`src/rtl/mux_arb_pkg.sv`:
```
// Shared types and constants for the two-requester bus arbiter.
// No logic here; imported by the arbiter top.
package mux_arb_pkg;

  typedef enum logic [1:0] {
    IDLE   = 2'd0,
    GRANT0 = 2'd1,
    GRANT1 = 2'd2
  } arb_state_t;

  localparam logic REQ0       = 1'b0;
  localparam logic REQ1       = 1'b1;
  localparam int   BEAT_CNT_W = 4;

endpackage

```
`src/rtl/mux_bus_arbiter_mux_2_1.sv`:
```
// 8-bit 2:1 datapath multiplexer, purely combinational (zero latency).
// No flow control; the arbiter owns the select.
module mux_2_1 (
  input  logic       sel,
  input  logic [7:0] in0,
  input  logic [7:0] in1,
  output logic [7:0] out
);

  assign out = sel ? in1 : in0;

endmodule

```
`src/rtl/mux_bus_arbiter.sv`:
```
// Round-robin burst arbiter sharing one 8-bit mux; ARB_BURST_LIMIT_EN caps beats per grant.
// Request to grant 1 edge, grant to first data_valid 1 edge, then 1 beat/cycle.
// Ungranted requester simply waits; it is only seen at arbitration and end-of-burst.
module mux_bus_arbiter
  import mux_arb_pkg::*;
#(
  parameter logic RESET_PRIO = 1'b0,
  parameter int   MAX_BURST  = 4
) (
  input  logic       clk,
  input  logic       reset_n,
  input  logic       req0,
  input  logic       req1,
  input  logic       last0,
  input  logic       last1,
  input  logic [7:0] data0,
  input  logic [7:0] data1,
  output logic       gnt0,
  output logic       gnt1,
  output logic       sel,
  output logic [7:0] data_out,
  output logic       data_valid,
  output logic       owner,
  output logic       busy
);

  arb_state_t state;
  logic       prio;
  logic [7:0] mux_dat;
  logic       cur;
  logic       cur_req;
  logic       cur_last;
  logic       oth_req;
  logic       limit_hit;
  logic       burst_end;
  logic       in_grant;
  logic       nxt_grant_vld;
  logic       nxt_grant;

  mux_2_1 u_mux (
    .sel (sel),
    .in0 (data0),
    .in1 (data1),
    .out (mux_dat)
  );

`ifdef ARB_BURST_LIMIT_EN
  localparam logic [BEAT_CNT_W-1:0] BURST_LIM = BEAT_CNT_W'(MAX_BURST);
  logic [BEAT_CNT_W-1:0] beat_cnt;

  // Counts beats already accepted in this grant; the beat reaching the limit closes it.
  assign limit_hit = (beat_cnt + 1'b1) == BURST_LIM;
`else
  assign limit_hit = 1'b0;
`endif

  assign in_grant = (state != IDLE);

  always_comb begin
    cur       = (state == GRANT1) ? REQ1 : REQ0;
    cur_req   = cur ? req1  : req0;
    cur_last  = cur ? last1 : last0;
    oth_req   = cur ? req0  : req1;
    burst_end = !cur_req || cur_last || limit_hit;
    nxt_grant_vld = 1'b0;
    nxt_grant     = REQ0;
    if (!in_grant) begin
      nxt_grant_vld = req0 || req1;
      nxt_grant     = (req0 && req1) ? prio : req1;
    end else if (burst_end && oth_req) begin
      // Back-to-back handover: no idle bubble between bursts.
      nxt_grant_vld = 1'b1;
      nxt_grant     = ~cur;
    end
  end

  always_ff @(posedge clk or negedge reset_n) begin
    if (!reset_n) begin
      state      <= IDLE;
      prio       <= RESET_PRIO;
      gnt0       <= 1'b0;
      gnt1       <= 1'b0;
      sel        <= 1'b0;
      data_out   <= 8'h00;
      data_valid <= 1'b0;
      owner      <= 1'b0;
      busy       <= 1'b0;
`ifdef ARB_BURST_LIMIT_EN
      beat_cnt   <= '0;
`endif
    end else begin
      data_valid <= 1'b0;
      if (in_grant && cur_req) begin
        data_out   <= mux_dat;
        owner      <= cur;
        data_valid <= 1'b1;
`ifdef ARB_BURST_LIMIT_EN
        beat_cnt   <= beat_cnt + 1'b1;
`endif
      end
      if (in_grant && burst_end) begin
        prio <= ~cur;
      end
      if (nxt_grant_vld) begin
        state <= nxt_grant ? GRANT1 : GRANT0;
        gnt0  <= ~nxt_grant;
        gnt1  <= nxt_grant;
        sel   <= nxt_grant;
        busy  <= 1'b1;
`ifdef ARB_BURST_LIMIT_EN
        beat_cnt <= '0;
`endif
      end else if (in_grant && burst_end) begin
        state <= IDLE;
        gnt0  <= 1'b0;
        gnt1  <= 1'b0;
        busy  <= 1'b0;
      end
    end
  end

endmodule
```
`config.mk`:
```
export PLATFORM = ihp-sg13g2
export DESIGN_NAME = mux_bus_arbiter
export DESIGN_NICKNAME = d
export VERILOG_FILES = /design/src/rtl/mux_arb_pkg.sv /design/src/rtl/mux_bus_arbiter_mux_2_1.sv /design/src/rtl/mux_bus_arbiter.sv
export SDC_FILE = /design/constraint.sdc
export NUM_CORES = 1
export LEC_CHECK = 0
export BUFFER_PORTS_ARGS = -buffer_cell sg13g2_buf_1
export CORE_UTILIZATION = 25
export DETAILED_ROUTE_END_ITERATION = 10
export PLACE_DENSITY = 0.56
export SYNTH_ARGS = -nofsm -noshare
export SYNTH_HDL_FRONTEND = slang
export SYNTH_SLANG_ARGS = --single-unit
```
`constraint.sdc`:
```
create_clock -name clk -period 0.9 [get_ports clk]
set_input_delay 0 -clock clk [delete_from_list [all_inputs] [get_ports clk]]
set_output_delay 0 -clock clk [all_outputs]
set_load 0.05 [all_outputs]
```
==> results of run 1 <==
-- cells by family (layout without fill, tap and decap cells) --
logic type	count (synthesis)	count (layout)	share of synthesized area
AOI/OAI and AO/OA	28	28	0.199
buffers and inverters	8	62	0.0711
DFF	15	15	0.533
muxes	1	1	0.0145
and+or+nand+nor	29	29	0.183
-- synthesized netlist by cell type --
master / n / area [um2]
a21oi_1: 15 / 136
dfrbpq_1: 15 / 735
nor2b_1: 13 / 118
nor2_1: 9 / 65.3
o21ai_1: 8 / 72.6
inv_1: 4 / 21.8
nand2_1: 3 / 21.8
a21o_1: 2 / 25.4
a21oi_2: 1 / 14.5
a221oi_1: 1 / 14.5
a22oi_1: 1 / 10.8
and3_1: 1 / 12.7
buf_1: 1 / 7.26
buf_16: 1 / 45.4
buf_2: 1 / 9.07
buf_4: 1 / 14.5
mux2_2: 1 / 20.0
nand2b_1: 1 / 9.07
nand2b_2: 1 / 14.5
nor2_2: 1 / 10.9
-- power by group through the flow --
| stage | Clock (W) | Sequential [W] | Combinational [W] |
|---|---|---|---|
| 2_1_floorplan | 0 | 0.00182 | 0.000395 |
| 3_3_place_gp | 0 | 0.00140 | 0.00110 |
| 3_5_place_dp | 0 | 0.00141 | 0.00112 |
| 4_1_cts | 0.000396 | 0.00140 | 0.00113 |
| 5_1_grt | 0.000422 | 0.00143 | 0.00131 |
| 6_report | 0.000386 | 0.00140 | 0.00120 |
-- flip-flops by register name (all words and copies together) (netlist names) --
register	cells
data_out	8
state	2
busy	1
data_valid	1
owner	1
prio	1
sel	1
-- layout make-up --
type,count,area (um2)
Multi-Input combinational cell,58,566
Clock inverter,1,5.44
Sequential cell,15,738
Clock buffer,6,79.8
Fill cell,365,3460
Timing Repair Buffer,51,434
Inverter,4,21.8
-- critical path: stages, from the launching register on --
cell	delay, ns
dfrbpq_2	0.19
nand2b_2	0.13
o21ai_1	0.11
buf_2	0.13
buf_8	0.10
buf_2	0.07
a21oi_2	0.04
-- placed cells by master (no fill, tap or decap) --
cell      instances
mux2_2            1
a21o_1            2
a22oi_1           1
buf_8             3
nand2b_2          1
inv_1             5
o21ai_1           8
nor2b_1          12
dfrbpq_2          2
nand2_1           3
a21oi_2           2
a21oi_1          14
nor2_1            6
a221oi_1          1
buf_4             5
dfrbpq_1         13
nand2b_1          1
buf_1            41
nor2b_2           1
and3_1            1
buf_2             8
nor2_2            4
-- final timing paths --
check                           startpoint     endpoint  slack [ns]  depth (start not counted)
worst min-delay path              data1[1]  data_out[1]        0.03                          3
worst max register to register    state[0]  data_out[3]        0.02                          6
max in group asynchronous          reset_n  data_out[7]        0.54                          2
min in group asynchronous          reset_n  data_out[3]        0.15                          1
worst min register to register       owner        owner        0.29                          2
worst max-delay path              state[0]  data_out[3]        0.02                          6
-- metrics by stage --
stage | instances | TNS, ns | hold WS, ns | power [W] | util
6_report | 135 | 0 | 0.0346 | 0.00299 | 0.348
5_1_grt | 135 | -0.232 | 0.0455 | 0.00316 | 0.348
4_1_cts | 130 | 0 | 0.0312 | 0.00293 | 0.333
3_5_place_dp | 121 | -0.0100 | 0.224 | 0.00253 | 0.313
3_3_place_gp | 121 | 0 | 0.220 | 0.00251 | 0.313
2_1_floorplan | 81 | -0.0394 | 0.0846 | 0.00221 | -
-- timing repair --
action                                  4_1_cts  5_1_grt
setup buffers                                 2        5
endpoints found under the setup margin        3        9
pin swaps                                     0        3
resized for setup                             0        9
-- per-layer routing --
| metal | vias to the layer above | GRT usage | share of wire |
|---|---|---|---|
| Metal4 | 0 | 0 | 0.012 |
| Metal3 | 12 | 0.0517 | 0.35 |
| Metal5 | - | 0 | 0 |
| Metal1 | 390 | - | - |
| Metal2 | 298 | 0.112 | 0.64 |
==> metrics.md, run 1 <==
| Metric | Value |
|---|---|
| Status | `finished, final reports clean` |
| Drt pass-1 iters | `4` |
| DP Wirelength | `roughly 2500 um` |
| Distinct cells, synth | `20` |
| Worst-path maximum fanout | `8` |
| Peak VDD IR | `between 8 and 9 mV` |
| Placer Congestion | `~0.49` |
| Antenna Cells | `0` |
| Clock Path Buffers | `2` |
| Vias per Instance | `around 5.2` |
| HP Class | `in -> reg` |
| Crit path DAT | `0.95 ns` |
| RSZ-0062 raised after global routing | `yes` |
| Leakage | `between 200 and 250 nW` |
| DRC viols | `0` |
| Yosys Warn Count | `1` |
| Final setup fails | `0` |
| Post-Synthesis Cells | `81` |
| Io pins | `36` |
| Syn nets | `between 100 and 150` |
| Fin nets | `between 150 and 200` |
| #FFs+latches synth | `15` |
| Mapped cell area | `1380 um2` |
| Max Fclk | `about 1100 MHz` |
| Routed wl Metal3 | `1110 um` |
| Post-Place Setup Slack | `-0.0100 ns` |
| CP startpoint kind | `register` |
| Final period util | `0.982` |
| Final min period | `just under 0.9 ns` |
| Detailed router's first-iteration violation count | `41` |
| Slew Limit Fails | `0` |
| Total die area | `between 10000 and 15000 um2` |
| Tightest Pin Transition | `between 0.2 and 0.25 ns` |
| Final setup slack of the worst path | `0.0158 ns` |
| Sink Count | `15` |
| Critical path type | `reg -> reg` |
| Syn avg cell area | `between 15 and 20 um2` |
| Overflow after GRT | `0` |
| Hold Vio Cnt, Final | `0` |
| Avg WL per Cell | `23.3 um` |
| Clock latency on the worst-skew pair | `between 0.15 and 0.2 ns` |
| Setup crit end kind | `register` |
| Clock share of power | `0.129` |
| Area growth syn-to-layout | `33.8%` |
| Placed Area | `about 1700 um2` |
| Final ANT Viol Nets | `0` |
| Sw frac | `0.360` |
| Initial cell density of the core | `0.260` |
| CTS tree | `done` |
| Share of cells above drive strength 1 | `0.200` |
| Number of max-cap violations | `0` |
| Slew HR | `0.909` |
| Num CTS Buffers | `5` |
| Metal2 WL | `1990 um` |
| Seq/Total Area, Yosys | `0.533` |
| CTS H-Tree Depth | `2` |
| Largest net degree at the start of global routing | `9` |
| Routed Wire Length | `between 3000 and 4000 um` |
| Die H | `around 110 um` |
| Flop pwr share | `0.469` |
| CTS Hold Bufs | `0` |
| Pwr Density | `approximately 1600 nW/um2` |
| Row cnt | `19` |
| DR WL Metal4 | `~38 um` |
| Antenna violations before repair | `0` |
| Root Driver | `buf_4` |
| Clk_skew | `0.00332 ns` |
| Pins over their fanout limit | `0` |
| Worst EP required | `0.97 ns` |
| Core ar. | `roughly 5300 um2` |
| Sw power | `about 0.0011 W` |
| Die W | `~110 um` |
| First-pass GRT wire length | `4850 um` |
| Final design area excluding fillers | `1850 um2` |
| Worst-path clk slew | `approximately 0.040 ns` |
| Vias in the first global route | `about 750` |
| I/O Buffers | `35` |
| Combinational power share | `0.402` |
| # Taps | `0` |
| Overall Global Routing Usage | `0.0388` |
| Internal power contribution | `0.00191 W` |
| Total number of vias | `700` |
Power figures use the tool's default switching activity.
==> run 2, diff against run 1 <==
--- a/config.mk
+++ b/config.mk
@@ -9,6 +9,7 @@
 export CORE_UTILIZATION = 25
 export DETAILED_ROUTE_END_ITERATION = 10
 export PLACE_DENSITY = 0.56
+export REMOVE_ABC_BUFFERS = 1
 export SYNTH_ARGS = -nofsm -noshare
 export SYNTH_HDL_FRONTEND = slang
 export SYNTH_SLANG_ARGS = --single-unit
==> metrics.md, run 2 (same netlist as run 1, synthesis figures left out) <==
| Metric | Value |
|---|---|
| Pins over their fanout limit | `0` |
| Internal power contribution | `~0.0019 W` |
| Clock share of power | `0.123` |
| Worst R2R Setup Slack | `approximately 0.044 ns` |
| Peak VDD IR | `between 8 and 9 mV` |
| R2R Path End | `data_out[0]` |
| CTS tree | `done` |
| Crit path DAT | `around 0.91 ns` |
| Worst-path clk slew | `about 0.04 ns` |
| Total die area | `about 12000 um2` |
| CP startpoint kind | `register` |
| CTS Hold Bufs | `0` |
| Final period util | `0.951` |
| Most frequent cells in the layout | `buf_1, dfrbpq_1, nor2b_1, a21oi_1, o21ai_1` |
| Setup crit end kind | `register` |
| Die H | `roughly 110 um` |
| Root Driver | `buf_4` |
| Worst-path maximum fanout | `6` |
| Reg2reg start | `state[0]` |
| Largest net degree at the start of global routing | `9` |
| Clock latency on the worst-skew pair | `around 0.18 ns` |
| Worst EP required | `~0.96 ns` |
| # Taps | `0` |
| Overall Global Routing Usage | `0.0346` |
| Sw power | `approximately 0.0011 W` |
| Critical path type | `reg -> reg` |
| Area growth syn-to-layout | `30.7%` |
| Max Fclk | `1170 MHz` |
| Die W | `between 100 and 150 um` |
| CTS H-Tree Depth | `2` |
| Core ar. | `about 5300 um2` |
| Clk_skew | `roughly 0.0043 ns` |
| HP Class | `in -> reg` |
| Status | `finished, final reports clean` |
| Flop pwr share | `0.479` |
| Clock Path Buffers | `2` |
| I/O Buffers | `35` |
| RSZ-0062 raised after global routing | `yes` |
| Antenna violations before repair | `0` |
| Share of cells above drive strength 1 | `0.203` |
| Tightest Pin Transition | `roughly 0.25 ns` |
| CP endpoint | `data_out[0]` |
| Combinational power share | `0.398` |
| Slew Limit Fails | `0` |
| Slew HR | `0.901` |
| Overflow after GRT | `0` |
| R2R cell count | `5` |
| Antenna Cells | `0` |
| Vias per Instance | `approximately 5.3` |
| Pwr Density | `1620 nW/um2` |
| Final ANT Viol Nets | `0` |
| Final setup fails | `0` |
| Placed cell count | `about 120` |
| Largest register FFs | `8` |
| Vias in the first global route | `724` |
| Hold_ws | `0.0349 ns` |
| DRC viols | `0` |
| Most flops, register | `data_out` |
| Placer Congestion | `slightly above 0.5` |
| Detailed router's first-iteration violation count | `21` |
| Leakage | `~230 nW` |
| Sink Count | `15` |
| Number of max-cap violations | `0` |
| Sw frac | `0.362` |
| Most common cell after layout, fill and taps aside | `buf_1` |
| Num CTS Buffers | `5` |
| Top flop regs | `data_out (8), state (2)` |
| First-pass GRT wire length | `roughly 4400 um` |
| Hold Vio Cnt, Final | `0` |
| Post-Layout Cell Count | `approximately 130` |
| Row cnt | `19` |
| Final min period | `0.856 ns` |
| Routed Wire Length | `2900 um` |
| Fill count | `~370` |
| Initial cell density of the core | `0.260` |
| Worst setup startpoint | `state[0]` |
| Io pins | `36` |
| Total number of vias | `673` |
| Fin nets | `around 150` |
| Drt pass-1 iters | `3` |
| DP Wirelength | `2400 um` |
| Avg WL per Cell | `around 23 um` |
run 2: timing repair:
action,in CTS,in global routing
endpoints found under the setup margin,2,10
setup buffers,0,1
pin swaps,0,2
resized for setup,1,14
hold endpoints to repair,0,0
run 2: cell type report:
cell class	instances	area (um2)	share of cell area
sequential	15	737	0.409
multi-input combinational	58	581	0.322
timing repair buffer	45	385	0.213
clock buffer	5	72.6	0.0403
inverter	4	21.8	0.0121
clock inverter	1	5.44	0.00302
run 2: power by group through the flow:
stage	Combinational (W)	Clock [W]	Sequential [W]
2_1_floorplan	0.000293	0	0.00184
3_3_place_gp	0.00109	0	0.00139
3_5_place_dp	0.00111	0	0.00139
4_1_cts	0.00111	0.000369	0.00138
5_1_grt	0.00126	0.000396	0.00142
6_report	0.00116	0.000358	0.00140
run 2: per-layer routing:
metal	global-route usage	wire length, um	vias up	share of wire
Metal1	-	-	380	-
Metal2	0.0779	1460	293	0.50
Metal3	0.0624	1440	0	0.50
Metal4	0	0	0	0
Metal5	0	0	-	0
run 2: worst min path at each step:
stage	startpoint	end	slack, ns	cells past startpoint
floorplan	req0	state[0]	0.08	2
global placement	data1[1]	data_out[1]	0.21	3
detailed placement	req0	state[0]	0.23	3
CTS	req0	state[0]	0.03	3
global route	data1[5]	data_out[5]	0.04	3
finish	data1[5]	data_out[5]	0.03	3
run 2: worst max-delay path, cell delays in order (launching register included):
cell	delay [ns]
dfrbpq_2	0.19
nand2b_2	0.11
o21ai_1	0.16
buf_2	0.17
nor2_2	0.05
a21oi_2	0.05
run 2: through the flow:
step	area [um2]	setup slack (ns)	TNS (ns)	total power (W)	utilization
6_report	1800	0.0441	0	0.00292	0.339
5_1_grt	1800	-0.0440	-0.241	0.00308	0.339
4_1_cts	1740	0.00122	0	0.00286	0.327
3_5_place_dp	1660	0.0103	0	0.00250	0.312
3_3_place_gp	1660	0.0437	0	0.00248	0.312
2_1_floorplan	1300	-0.374	-3.68	0.00214	-
==> run 3, diff against run 2 <==
--- a/config.mk
+++ b/config.mk
@@ -8,7 +8,7 @@
 export BUFFER_PORTS_ARGS = -buffer_cell sg13g2_buf_1
 export CORE_UTILIZATION = 25
 export DETAILED_ROUTE_END_ITERATION = 10
-export PLACE_DENSITY = 0.56
+export PLACE_DENSITY = 0.55
 export REMOVE_ABC_BUFFERS = 1
 export SYNTH_ARGS = -nofsm -noshare
 export SYNTH_HDL_FRONTEND = slang
==> constraint.sdc (replaced) <==
create_clock -name clk -period 0.8 [get_ports clk]
set_input_delay 0 -clock clk [delete_from_list [all_inputs] [get_ports clk]]
set_output_delay 0 -clock clk [all_outputs]
set_load 0.05 [all_outputs]
==> metrics.md, run 3 (same netlist as run 1, synthesis figures left out) <==
| Metric | Value |
|---|---|
| R2R cell count | `6` |
| Final min period | `~0.89 ns` |
| Final ANT Viol Nets | `0` |
| Failing checks | `setup timing` |
| FF+latch area | `737 um2` |
| Max Fclk | `between 1000 and 1500 MHz` |
| Max incr delay on CP | `~0.19 ns` |
| Final period util | `1.11` |
| Crit path buf inv count | `2` |
| Final setup slack of the worst path | `-0.0913 ns` |
| Root Driver | `buf_4` |
| Sink Count | `15` |
| Peak VDD IR | `between 8 and 9 mV` |
| Total die area | `approximately 12000 um2` |
| Pwr Density | `1790 nW/um2` |
| HP Class | `in -> async` |
| Hold Vio Cnt, Final | `0` |
| Fill count | `355` |
| Avg WL per Cell | `between 20 and 25 um` |
| Worst-path clk slew | `about 0.04 ns` |
| Final setup fails | `12` |
| Antenna Cells | `0` |
| Worst setup startpoint | `state[0]` |
| Most common cell after layout, fill and taps aside | `buf_1` |
| Number of max-cap violations | `0` |
| CP startpoint kind | `register` |
| Largest register FFs | `8` |
| Die W | `109 um` |
| Clock Path Buffers | `2` |
| Slew HR | `0.910` |
| Overall Global Routing Usage | `0.0361` |
| Clk_skew | `about 0.0033 ns` |
| Crit. path cell count | `6` |
| Num CTS Buffers | `5` |
| Critical path type | `reg -> reg` |
| Die H | `between 100 and 150 um` |
| Worst EP required | `about 0.86 ns` |
| Share of cells above drive strength 1 | `0.213` |
| Crit path max-delay family | `flip-flops` |
| Detailed router's first-iteration violation count | `between 40 and 50` |
| I/O Buffers | `35` |
| Antenna violations before repair | `0` |
| Leakage | `between 200 and 250 nW` |
| Status | `finished with violations` |
| Fin nets | `around 160` |
| Reg2reg start | `state[0]` |
| Vias per Instance | `between 5 and 6` |
| Post-layout util | `0.352` |
| Post-Place Setup Slack | `-0.0535 ns` |
| Placer Congestion | `0.531` |
| RSZ-0062 raised after global routing | `yes` |
| Largest net degree at the start of global routing | `9` |
| Top flop regs | `data_out (8), state (2)` |
| Setup crit end kind | `register` |
| Clock latency on the worst-skew pair | `0.18 ns` |
| Slew Limit Fails | `0` |
| Crit-path most repeated cell | `o21ai_1` |
| DP Wirelength | `2400 um` |
| Total number of vias | `approximately 700` |
| Routed Wire Length | `about 3000 um` |
| Initial cell density of the core | `0.260` |
| CTS H-Tree Depth | `2` |
| Core ar. | `approximately 5300 um2` |
| Most frequent cells in the layout | `buf_1, dfrbpq_1, nor2b_1, a21oi_1, o21ai_1` |
| Footprint of the multi-input gates | `a little under 600 um2` |
| Worst-path maximum fanout | `4` |
| Tightest Pin Transition | `between 0.2 and 0.25 ns` |
| Crit path DAT | `between 0.9 and 1 ns` |
| Worst path slowest cell | `dfrbpq_2` |
| CTS tree | `done` |
| First-pass GRT wire length | `4730 um` |
| Io pins | `36` |
| Pins over their fanout limit | `0` |
| Area growth syn-to-layout | `35.7%` |
| Row cnt | `19` |
| Most flops, register | `data_out` |
| # Taps | `0` |
| Drt pass-1 iters | `4` |
| Overflow after GRT | `0` |
| DRC viols | `0` |
| Vias in the first global route | `about 770` |
| CP Cell Sequence | `nand2b_2 -> buf_2 -> buf_8 -> mux2_2 -> o21ai_1 -> o21ai_1` |
==> run 3: changes by cell type in the layout (fill, tap and decap cells not counted) <==
| cell | change |
|---|---|
| buf_1 | +5 |
| buf_2 | +2 |
| buf_4 | +1 |
| nor2_1 | +1 |
| nor2_2 | -1 |
| nor2b_1 | -1 |
| nor2b_2 | +1 |
==> run 3: layout make-up <==
cell class / instances / share of cell area
clock buffers: 5 / 0.0388
clock inverters: 1 / 0.00291
inverters: 4 / 0.0116
multi-input cells: 58 / 0.310
flip-flops and latches: 15 / 0.394
repair buffers: 53 / 0.242
==> run 3: path summary, 6_finish.rpt <==
| path | end | slack, ns |
|---|---|---|
| worst min register to register | owner | 0.29 |
| worst min-delay path | data_out[1] | 0.04 |
| worst max-delay path | prio | -0.09 |
| max in group asynchronous | data_out[6] | 0.55 |
| worst max register to register | prio | -0.09 |
| min in group clk | data_out[4] | 0.04 |
==> run 3: what timing repair did <==
item	in CTS	in global routing
endpoints found under the setup margin	12	16
pin swaps	2	5
cloned	0	0
setup buffers	0	3
resized for setup	3	15
hold buffers	0	0
==> run 3: through the flow <==
stage | setup TNS, ns | power [W] | instance area [um2] | std cells | hold slack (ns)
floorplan | -4.98 | 0.00240 | 1300 | 77 | 0.0846
CTS | -0.572 | 0.00327 | 1800 | 134 | 0.0358
global placement | -0.0247 | 0.00282 | 1700 | 128 | 0.217
detailed placement | -0.470 | 0.00284 | 1700 | 128 | 0.219
global route | -1.61 | 0.00354 | 1870 | 136 | 0.0406
finish | -0.736 | 0.00334 | 1870 | 136 | 0.0385
==> run 3: power by group <==
group	internal, W	switching [W]
Sequential	0.00144	0.000131
Combinational	0.000473	0.000900
Clock	0.000232	0.000168
Total	0.00215	0.00120
==> run 3: worst register-to-register path, stage by stage (launching register included) <==
cell	delay, ns
dfrbpq_2	0.19
nand2b_2	0.09
buf_2	0.08
buf_8	0.07
mux2_2	0.19
o21ai_1	0.10
o21ai_1	0.05
==> run 3: metal layers <==
metal | vias up | wire, um | global-route usage
Metal5 | - | 0 | 0
Metal4 | 0 | 0 | 0
Metal3 | 0 | 1510 | 0.0648
Metal2 | 305 | 1430 | 0.0815
Metal1 | 393 | - | -
